$ cat src/rtl/cordic_pkg.sv
// Shared constants for the CORDIC cores: Q3.13 angle constants, the arctan
// table and the Q1.15 inverse gain.
package cordic_pkg;

  localparam int QFRAC      = 13;
  localparam int PI         = 25736;
  localparam int HALF_PI    = 12868;
  localparam int INV_K      = 19899;
  localparam int INV_K_FRAC = 15;

  // atan(2^-i) in Q3.13; deeper stages bottom out at one LSB
  function automatic int atan_q13(input int i);
    case (i)
      0:       return 6434;
      1:       return 3798;
      2:       return 2007;
      3:       return 1019;
      4:       return 511;
      5:       return 256;
      6:       return 128;
      7:       return 64;
      8:       return 32;
      9:       return 16;
      10:      return 8;
      11:      return 4;
      12:      return 2;
      default: return 1;
    endcase
  endfunction

endpackage

$ cat src/rtl/cordic_vectoring_if.sv
// Enable/done handshake and data bus shared by the CORDIC cores.
interface cordic_vectoring_if #(
  parameter int data_width = 16
);
  logic                         enable;
  logic signed [data_width-1:0] xin;
  logic signed [data_width-1:0] yin;
  logic                         done;
  logic signed [data_width-1:0] xout;
  logic signed [data_width-1:0] zout;

  modport master (output enable, xin, yin, input done, xout, zout);
  modport slave  (input enable, xin, yin, output done, xout, zout);
endinterface

$ cat src/rtl/cordic_vec_stage.sv
// One vectoring micro-rotation register: drives y toward zero and
// accumulates the rotated angle into z.
module cordic_vec_stage #(
  parameter int W     = 19,
  parameter int ZW    = 16,
  parameter int SHIFT = 0,
  parameter int ATAN  = 6434
) (
  input  logic                 clk,
  input  logic                 reset,
  input  logic                 en,
  input  logic signed [W-1:0]  x_i,
  input  logic signed [W-1:0]  y_i,
  input  logic signed [ZW-1:0] z_i,
  input  logic                 zf_i,
  output logic signed [W-1:0]  x_o,
  output logic signed [W-1:0]  y_o,
  output logic signed [ZW-1:0] z_o,
  output logic                 zf_o
);
  localparam logic signed [ZW-1:0] ATAN_V = ZW'(ATAN);

  logic signed [W-1:0] xs, ys;
  assign xs = x_i >>> SHIFT;
  assign ys = y_i >>> SHIFT;

  always_ff @(posedge clk or negedge reset) begin
    if (!reset) begin
      x_o  <= '0;
      y_o  <= '0;
      z_o  <= '0;
      zf_o <= 1'b0;
    end else if (en) begin
      zf_o <= zf_i;
      if (y_i[W-1]) begin
        x_o <= x_i - ys;
        y_o <= y_i + xs;
        z_o <= z_i - ATAN_V;
      end else begin
        x_o <= x_i + ys;
        y_o <= y_i - xs;
        z_o <= z_i + ATAN_V;
      end
    end
  end
endmodule

$ cat src/rtl/cordic_vectoring.sv
// Pipelined circular CORDIC, vectoring mode: (xin, yin) -> (|v|, atan2).
// Define CORDIC_GAIN_COMP_EN to scale the magnitude by 1/K in the output stage.
module cordic_vectoring
  import cordic_pkg::*;
#(
  parameter int data_width = 16,
  parameter int iterations = 14,
  parameter int guard_bits = 3
) (
  input  logic             clk,
  input  logic             reset,
  cordic_vectoring_if.slave vif
);
  localparam int W      = data_width + guard_bits;
  localparam int PW     = W + INV_K_FRAC + 2;
  localparam int STAGES = iterations + 1;

  localparam logic signed [data_width-1:0] PI_Z  = data_width'(PI);
  localparam logic signed [data_width-1:0] HPI_Z = data_width'(HALF_PI);
  localparam logic signed [PW-1:0] SAT_HI = {{(PW-data_width+1){1'b0}}, {(data_width-1){1'b1}}};
  localparam logic signed [PW-1:0] SAT_LO = ~SAT_HI;

  logic [STAGES:0]                     vld_pipe;
  logic [iterations:0][W-1:0]          xp, yp;
  logic [iterations:0][data_width-1:0] zp;
  logic [iterations:0]                 zf;

  logic signed [W-1:0]          xe, ye, x0, y0;
  logic signed [data_width-1:0] z0;
  logic                         zf0;

  assign xe = {{guard_bits{vif.xin[data_width-1]}}, vif.xin};
  assign ye = {{guard_bits{vif.yin[data_width-1]}}, vif.yin};

  always_ff @(posedge clk or negedge reset) begin
    if (!reset) vld_pipe <= '0;
    else        vld_pipe <= {vld_pipe[STAGES-1:0], vif.enable};
  end

  // Fold the left half-plane into the right one so the micro-rotations converge.
  always_ff @(posedge clk or negedge reset) begin
    if (!reset) begin
      x0  <= '0;
      y0  <= '0;
      z0  <= '0;
      zf0 <= 1'b0;
    end else if (vif.enable) begin
      zf0 <= (vif.xin == '0) && (vif.yin == '0);
      if (!vif.xin[data_width-1]) begin
        x0 <= xe;
        y0 <= ye;
        z0 <= '0;
      end else if (!vif.yin[data_width-1]) begin
        x0 <= ye;
        y0 <= -xe;
        z0 <= HPI_Z;
      end else begin
        x0 <= -ye;
        y0 <= xe;
        z0 <= -HPI_Z;
      end
    end
  end

  assign xp[0] = x0;
  assign yp[0] = y0;
  assign zp[0] = z0;
  assign zf[0] = zf0;

  for (genvar i = 0; i < iterations; i++) begin : g_stage
    cordic_vec_stage #(
      .W     (W),
      .ZW    (data_width),
      .SHIFT (i),
      .ATAN  (atan_q13(i))
    ) u_stage (
      .clk   (clk),
      .reset (reset),
      .en    (vld_pipe[i]),
      .x_i   (xp[i]),
      .y_i   (yp[i]),
      .z_i   (zp[i]),
      .zf_i  (zf[i]),
      .x_o   (xp[i+1]),
      .y_o   (yp[i+1]),
      .z_o   (zp[i+1]),
      .zf_o  (zf[i+1])
    );
  end

  // The residual y is only a convergence by-product.
  logic unused_y;
  assign unused_y = ^yp[iterations];

  logic signed [W-1:0]          xf;
  logic signed [data_width-1:0] zfin;
  logic signed [PW-1:0]         mag;

  assign xf   = xp[iterations];
  assign zfin = zp[iterations];

`ifdef CORDIC_GAIN_COMP_EN
  localparam logic signed [PW-1:0] INV_K_W = PW'(INV_K);
  localparam logic signed [PW-1:0] RND     = PW'(1 << (INV_K_FRAC - 1));
  logic signed [PW-1:0] prod;
  assign prod = PW'(xf) * INV_K_W + RND;
  assign mag  = prod >>> INV_K_FRAC;
`else
  assign mag = PW'(xf);
`endif

  logic signed [data_width-1:0] xsat, zwrap;

  always_comb begin
    xsat = mag[data_width-1:0];
    if (mag > SAT_HI)      xsat = SAT_HI[data_width-1:0];
    else if (mag < SAT_LO) xsat = SAT_LO[data_width-1:0];
    // -pi and +pi are the same angle; report the (-pi, pi] representative
    zwrap = (zfin == -PI_Z) ? PI_Z : zfin;
  end

  always_ff @(posedge clk or negedge reset) begin
    if (!reset) begin
      vif.xout <= '0;
      vif.zout <= '0;
    end else if (vld_pipe[iterations]) begin
      vif.xout <= zf[iterations] ? '0 : xsat;
      vif.zout <= zf[iterations] ? '0 : zwrap;
    end
  end

  assign vif.done = vld_pipe[STAGES];

endmodule

$ cat src/flat_wrapper.sv
// flat-port wrapper written by rule: the top's interface ports become plain ports
module cordic_vectoring_flat import cordic_pkg::*;
#(
  parameter int data_width = 16,
  parameter int iterations = 14,
  parameter int guard_bits = 3
)
  (clk, reset, vif_enable, vif_xin, vif_yin, vif_done, vif_xout, vif_zout);
  cordic_vectoring_if #(.data_width(data_width)) vif_i ();
  input  logic clk;
  input  logic reset;
  input wire logic [$bits(vif_i.enable)-1:0] vif_enable;
  input wire logic [$bits(vif_i.xin)-1:0] vif_xin;
  input wire logic [$bits(vif_i.yin)-1:0] vif_yin;
  output wire logic [$bits(vif_i.done)-1:0] vif_done;
  output wire logic [$bits(vif_i.xout)-1:0] vif_xout;
  output wire logic [$bits(vif_i.zout)-1:0] vif_zout;
  assign vif_i.enable = vif_enable;
  assign vif_i.xin = vif_xin;
  assign vif_i.yin = vif_yin;
  assign vif_done = vif_i.done;
  assign vif_xout = vif_i.xout;
  assign vif_zout = vif_i.zout;
  cordic_vectoring #(.data_width(data_width), .iterations(iterations), .guard_bits(guard_bits)) u_core (.clk(clk), .reset(reset), .vif(vif_i));
endmodule
$ cat config.mk
export PLATFORM = ihp-sg13g2
export DESIGN_NAME = cordic_vectoring_flat
export DESIGN_NICKNAME = d
export VERILOG_FILES = /design/src/rtl/cordic_pkg.sv /design/src/rtl/cordic_vectoring_if.sv /design/src/rtl/cordic_vec_stage.sv /design/src/rtl/cordic_vectoring.sv /design/src/flat_wrapper.sv
export SDC_FILE = /design/constraint.sdc
export NUM_CORES = 2
export LEC_CHECK = 0
export BUFFER_PORTS_ARGS = -buffer_cell sg13g2_buf_2
export CELL_PAD_IN_SITES_DETAIL_PLACEMENT = 1
export CELL_PAD_IN_SITES_GLOBAL_PLACEMENT = 2
export CORE_AREA = 18 18 573 576
export CTS_CLUSTER_SIZE = 8
export DETAILED_ROUTE_END_ITERATION = 7
export DIE_AREA = 0 0 591 594
export PLACE_DENSITY = 0.8
export REMOVE_ABC_BUFFERS = 1
export SETUP_SLACK_MARGIN = 0.15
export SYNTH_ARGS = -nofsm -noshare
export SYNTH_HDL_FRONTEND = slang
export SYNTH_HIERARCHICAL = 1
export SYNTH_SLANG_ARGS = --single-unit
$ cat constraint.sdc
create_clock -name clk -period 3.3 [get_ports clk]
set_clock_uncertainty 0.1 [all_clocks]
set_input_delay 0.165 -clock clk [delete_from_list [all_inputs] [get_ports clk]]
set_output_delay 0.165 -clock clk [all_outputs]
set_load 0.01 [all_outputs]
; Yosys cells after proc, flatten, opt, wreduce, memory -nomap -nowiden
; Cells that the tools add are included.
[classes]
n_addsub = 83
mul = 0
div = 0
order_cmp = 2
eq_ne = 1
shifts = 0
mux = 52
n_bitwise = 0
n_reduce_logical = 3
[ops]
columns = operator, count
row1 = $mux W19, 31
row2 = $mux W16, 21
row3 = $add A19 B10 Y19, 2
row4 = $add A19 B11 Y19, 2
row5 = $add A19 B12 Y19, 2
row6 = $add A19 B13 Y19, 2
row7 = $add A19 B14 Y19, 2
row8 = $add A19 B15 Y19, 2
row9 = $add A19 B16 Y19, 2
row10 = $add A19 B17 Y19, 2
row11 = $add A19 B18 Y19, 2
row12 = $add A19 B7 Y19, 2
row13 = $add A19 B8 Y19, 2
row14 = $add A19 B9 Y19, 2
row15 = $neg A16 Y19, 2
row16 = $sub A19 B10 Y19, 2
row17 = $sub A19 B11 Y19, 2
row18 = $sub A19 B12 Y19, 2
row19 = $sub A19 B13 Y19, 2
row20 = $sub A19 B14 Y19, 2
row21 = $sub A19 B15 Y19, 2
row22 = $sub A19 B16 Y19, 2
row23 = $sub A19 B17 Y19, 2
row24 = $sub A19 B18 Y19, 2
row25 = 38 further kinds, 45
[totals]
register_bits = 854
latchBits = 0
mem_bits_rw = 0
rom_bits = 0
input_bits = 35
output_inout_bits = 33
wordCells = 203
n_memories = 0

; Logic depth before layout (Yosys ltp)
[depth]
ltp_word = 4
depth_mapped = 19
depth_no_buf = 14

; Cells and area by module
; Netlist, hierarchy kept.
[by_module_without_submodules]
columns = mod, instances, cells_each, area_per_inst_um2, seq_area_each_um2
row1 = cordic_vec_stage at u_core.g_stage[3].u_stage, 1, 807, 10557.0, 2694.4
row2 = cordic_vec_stage at u_core.g_stage[1].u_stage, 1, 752, 10104.1, 2694.4
row3 = cordic_vec_stage at u_core.g_stage[2].u_stage, 1, 763, 10100.2, 2694.4
row4 = cordic_vec_stage at u_core.g_stage[4].u_stage, 1, 770, 10007.9, 2694.4
row5 = cordic_vec_stage at u_core.g_stage[5].u_stage, 1, 727, 9753.6, 2694.4
row6 = cordic_vec_stage at u_core.g_stage[0].u_stage, 1, 717, 9267.4, 2645.4
row7 = cordic_vec_stage at u_core.g_stage[9].u_stage, 1, 569, 8516.6, 2694.4
row8 = cordic_vec_stage at u_core.g_stage[6].u_stage, 1, 577, 8418.4, 2694.4
row9 = cordic_vec_stage at u_core.g_stage[7].u_stage, 1, 582, 8360.6, 2694.4
row10 = cordic_vec_stage at u_core.g_stage[11].u_stage, 1, 533, 8033.9, 2694.4
row11 = cordic_vec_stage at u_core.g_stage[13].u_stage, 1, 551, 8001.1, 2694.4
row12 = cordic_vec_stage at u_core.g_stage[8].u_stage, 1, 544, 7981.1, 2694.4
row13 = cordic_vec_stage at u_core.g_stage[10].u_stage, 1, 521, 7807.1, 2694.4
row14 = cordic_vectoring, 1, 417, 7408.2, 4164.0
row15 = cordic_vec_stage at u_core.g_stage[12].u_stage, 1, 461, 7284.4, 2694.4

; Worst setup path after synthesis
; OpenSTA, ideal clock, no wires.
[synth_timing]
kind = register to register
from = reg u_core.g_stage[0].u_stage.y_o[4]
to = reg u_core.g_stage[1].u_stage.x_o[17]
arrival_time_ns = 2.315
t_required_ns = 3.082
path_slack_ns = 0.767
stages_incl_launch_ff = 18
n_path_buf = 3
synth_period_minus_slack_ns = 2.533
path_cell_list = dfrbpq_1 buf_16 nor4_2 and4_1 buf_8 nand3_1 a221oi_1 or2_1 buf_8 nand4_1 a221oi_1 or3_2 nand3_1 a221oi_1 o21ai_1 a21oi_1 xnor2_1 mux2_1
[synth_via]
elab_chain_len = 2
word_cells_on_any_way = 3
classes_between = add/sub (2) / mux (1)
[synth_rtl]
columns = element, line
row1 = start: declaration, cordic_vec_stage.sv:17  ; output logic signed [W-1:0] y_o,
row2 = start signal: assignment, cordic_vec_stage.sv:37  ; y_o <= y_i + xs;
row3 = start signal: assignment, cordic_vec_stage.sv:41  ; y_o <= y_i - xs;
row4 = $add A19 B18 Y19 or $sub A19 B18 Y19 (tied branches), "cordic_vec_stage.sv:40, cordic_vec_stage.sv:36"
row5 = $mux W19 *, cordic_vec_stage.sv:35  ; if (y_i[W-1]) begin
row6 = end signal: assignment, cordic_vec_stage.sv:36  ; x_o <= x_i - ys;
row7 = end signal: assignment, cordic_vec_stage.sv:40  ; x_o <= x_i + ys;
row8 = end: declaration, cordic_vec_stage.sv:16  ; output logic signed [W-1:0] x_o,
; Every way passes the cells marked *; elsewhere a longest branch is shown, timed or not.
; A chain may end at the register's enable or synchronous reset.

; Final worst setup path
[layout_timing]
from = reg u_core.g_stage[1].u_stage.y_o[18]
to = reg u_core.g_stage[2].u_stage.y_o[18]
[layout_via]
elab_chain_len = 2
word_cells_on_any_way = 3
classes_between = add/sub (2) / mux (1)
[layout_rtl]
columns = element, line
row1 = start: declaration, cordic_vec_stage.sv:17
row2 = start signal: assignment, cordic_vec_stage.sv:37
row3 = start signal: assignment, cordic_vec_stage.sv:41
row4 = $sub A19 B17 Y19 or $add A19 B17 Y19 (tied branches), "cordic_vec_stage.sv:41, cordic_vec_stage.sv:37"
row5 = $mux W19 *, cordic_vec_stage.sv:35
row6 = end signal: assignment, cordic_vec_stage.sv:37
row7 = end signal: assignment, cordic_vec_stage.sv:41
row8 = end: declaration, cordic_vec_stage.sv:17
; Marks and branches as above.

==> run_results.csv <==
group,metric,value,unit
outcome,run_status,"complete, but fails checks",
outcome,violations,"fanout limit",
sta,tightestPinTransition,522,ps
cts,cts_max_path_buffers,3,
floorplan,dieArea,0.351,sq mm
worst_setup_path,cpPeakStageDelay,300,ps
worst_setup_path,critPathMaxFanout,8,
detailed_routing,wl_per_cell,29.2,um
place,dp_hpwl,218000,um
worst_setup_path,required,3440,ps
worst_setup_path,critPathSlowestCell,"dfrbpq_1",
sta,drv_fanout,1,
floorplan,die_y,594,um
sta,fmax,343,MHz
place,gp_congestion,0.479,
place,place_area,0.125,sq mm
layout,drive_above_1_share,0.0429,
cts,insertion_delay,380,ps
floorplan,coreArea,0.308,sq mm
detailed_routing,dr_total_vias,62300,
yosys,yosysWarnings,18,
sta,final.period_utilization,0.883,
layout,final_nets,9296,
detailed_routing,drc,0,
cts,cts_tree,"done",
layout,diodes,0,
flow_run,max-cap-violations,0,
global_route,grt_antenna_before_repair,1,
cts,path_clk_slew,30,ps
global_route,grt_first_pass_wirelength,430000,um
cts,cts_sinks,822,
global_route,busiest_layer,"Metal2",
global_route,grtUsageTotal,0.0973,
worst_setup_path,worstSetupStartpointType,"flip-flop",
global_route,grt_use_metal3,0.150,
detailed_routing,via_per_inst,6.73,
sta,hold_viol_final,0,
place,dp_cells,9069,
floorplan,placementRows,147,
floorplan,io_pins,68,
cts,cts_max_level,4,
yosys,syn_area,0.127,sq mm
worst_setup_path,crit_arrival,3060,ps
global_route,grtUsagemetal4,0.000984,
worst_setup_path,path_cells,"buf_1, buf_1, buf_1, a21oi_1, xnor2_1, nand2b_1, and2_1, nand4_1, a21oi_1, nor4_2, a221oi_1, a21oi_2, a22oi_1, o21ai_1, a221oi_1, nor3_2",
layout,syn_to_final_growth,3.97,%
floorplan,initial_core_util,0.412,
floorplan,die_x,591,um
floorplan,n_tap_cell,0,
place,io_buffers,67,
global_route,grtUsagemetal2,0.248,
global_route,overflow,0,
global_route,grt_max_degree,17,
layout,final_cell_area,0.132,sq mm
sta,finalSetupViolCount,0,
detailed_routing,wirelength,271000,um
sta,drv_slew,0,
global_route,grt_pass1_vias,64000,
detailed_routing,drtAntennaViolNets,0,
worst_setup_path,critPathCaptureType,"flip-flop",
sta,rsz0062_at_grt,"false",
cts,numCtsBuffers,120,
yosys,synth_cells,8963,
sta,fin_crit,2910,ps
worst_setup_path,worstSetupPathType,"flip-flop to flip-flop",
detailed_routing,drtIter0Drc,3346,
worst_setup_path,crit_top_cell,"buf_1",
layout,final_cells,9270,
sta,relSlewSlack,0.792,
detailed_routing,drt_pass1_iterations,5,
min_path,holdCritPathClass,"input port to flip-flop",
yosys,synth.avg_cell_area,14.2,sq um
cts,root_buffer,"buf_16",
-- what timing repair did --
action / 4_1_cts / 5_1_grt
resized for setup: 0 / 8
setup buffers: 0 / 16
hold buffers: 54 / 0
hold endpoints to repair: 38 / 0
setup endpoints to repair: 0 / 18
-- worst paths after layout --
check	startpoint	to	slack, ps	cells past startpoint
worst min-delay path	vif_enable	u_core/vld_pipe[0]	160	3
worst max-delay path	u_core/g_stage[1].u_stage/y_o[18]	u_core/g_stage[2].u_stage/y_o[18]	390	16
worst max register to register	u_core/g_stage[1].u_stage/y_o[18]	u_core/g_stage[2].u_stage/y_o[18]	390	16
max in group asynchronous	reset	u_core/g_stage[9].u_stage/x_o[10]	1570	7
min in group asynchronous	reset	u_core/g_stage[0].u_stage/z_o[15]	500	3
worst min register to register	u_core/vif.xout[0]	u_core/vif.xout[0]	190	2
-- layout by cell type (no fill, tap or decap), types with 94 or more instances in the layout --
| master | instances |
|---|---|
| inv_1 | 376 |
| nor2b_1 | 167 |
| a22oi_1 | 151 |
| xor2_1 | 217 |
| mux2_1 | 485 |
| nand2_1 | 583 |
| nand2b_1 | 173 |
| or3_1 | 94 |
| a21oi_1 | 804 |
| dfrbpq_1 | 822 |
| nor4_1 | 111 |
| nor2_1 | 904 |
| and2_1 | 194 |
| a221oi_1 | 140 |
| a21o_1 | 134 |
| o21ai_1 | 658 |
| nand4_1 | 167 |
| nor3_1 | 232 |
| or2_1 | 114 |
| nand3_1 | 315 |
| buf_16 | 129 |
| buf_1 | 774 |
| xnor2_1 | 964 |
-- critical path, delay by kind of cell, from the launching register on --
kind | cells | cell delay, ps
xor+xnor | 1 | 190
compound gates | 7 | 900
flops | 1 | 300
buf+inv | 3 | 600
simple gates | 5 | 710
-- cell type report --
type,instances,area [sq um]
Fill cell,21800,176000
Clock buffer,129,5850
Sequential cell,822,40300
Inverter,392,2180
Tie cell,11,79.8
Multi-Input combinational cell,6995,76200
Timing Repair Buffer,919,7370
Clock inverter,2,10.9
-- flip-flops by register name, indices dropped and copies added (netlist names), 3 cells and up --
register                     count
u_core/vif.zout                 16
u_core/g_stage.u_stage/zf_o     14
u_core/x0                       16
u_core/vld_pipe                 16
u_core/g_stage.u_stage/y_o     233
u_core/z0                        3
u_core/g_stage.u_stage/x_o     266
u_core/y0                       17
u_core/vif.xout                 16
u_core/g_stage.u_stage/z_o     224
-- routing by layer --
metal / vias up / wire, um
Metal3: 1017 / 116000
Metal1: 32000 / -
Metal5: - / 64
Metal4: 8 / 6240
Metal2: 29300 / 149000
-- through the flow --
| stage | setup WS [ps] | setup TNS [ps] | hold WS (ps) | utilization |
|---|---|---|---|---|
| floorplan | -121 | -326 | 97.2 | - |
| global placement | 289 | 0 | 177 | 0.406 |
| detailed placement | 195 | 0 | 182 | 0.406 |
| CTS | 193 | 0 | 32.4 | 0.428 |
| global route | 150 | 0 | 85.0 | 0.428 |
| finish | 386 | 0 | 163 | 0.428 |
Power is not shown: default switching activity piles up to over one toggle a cycle in this logic, so the estimate is an artifact.
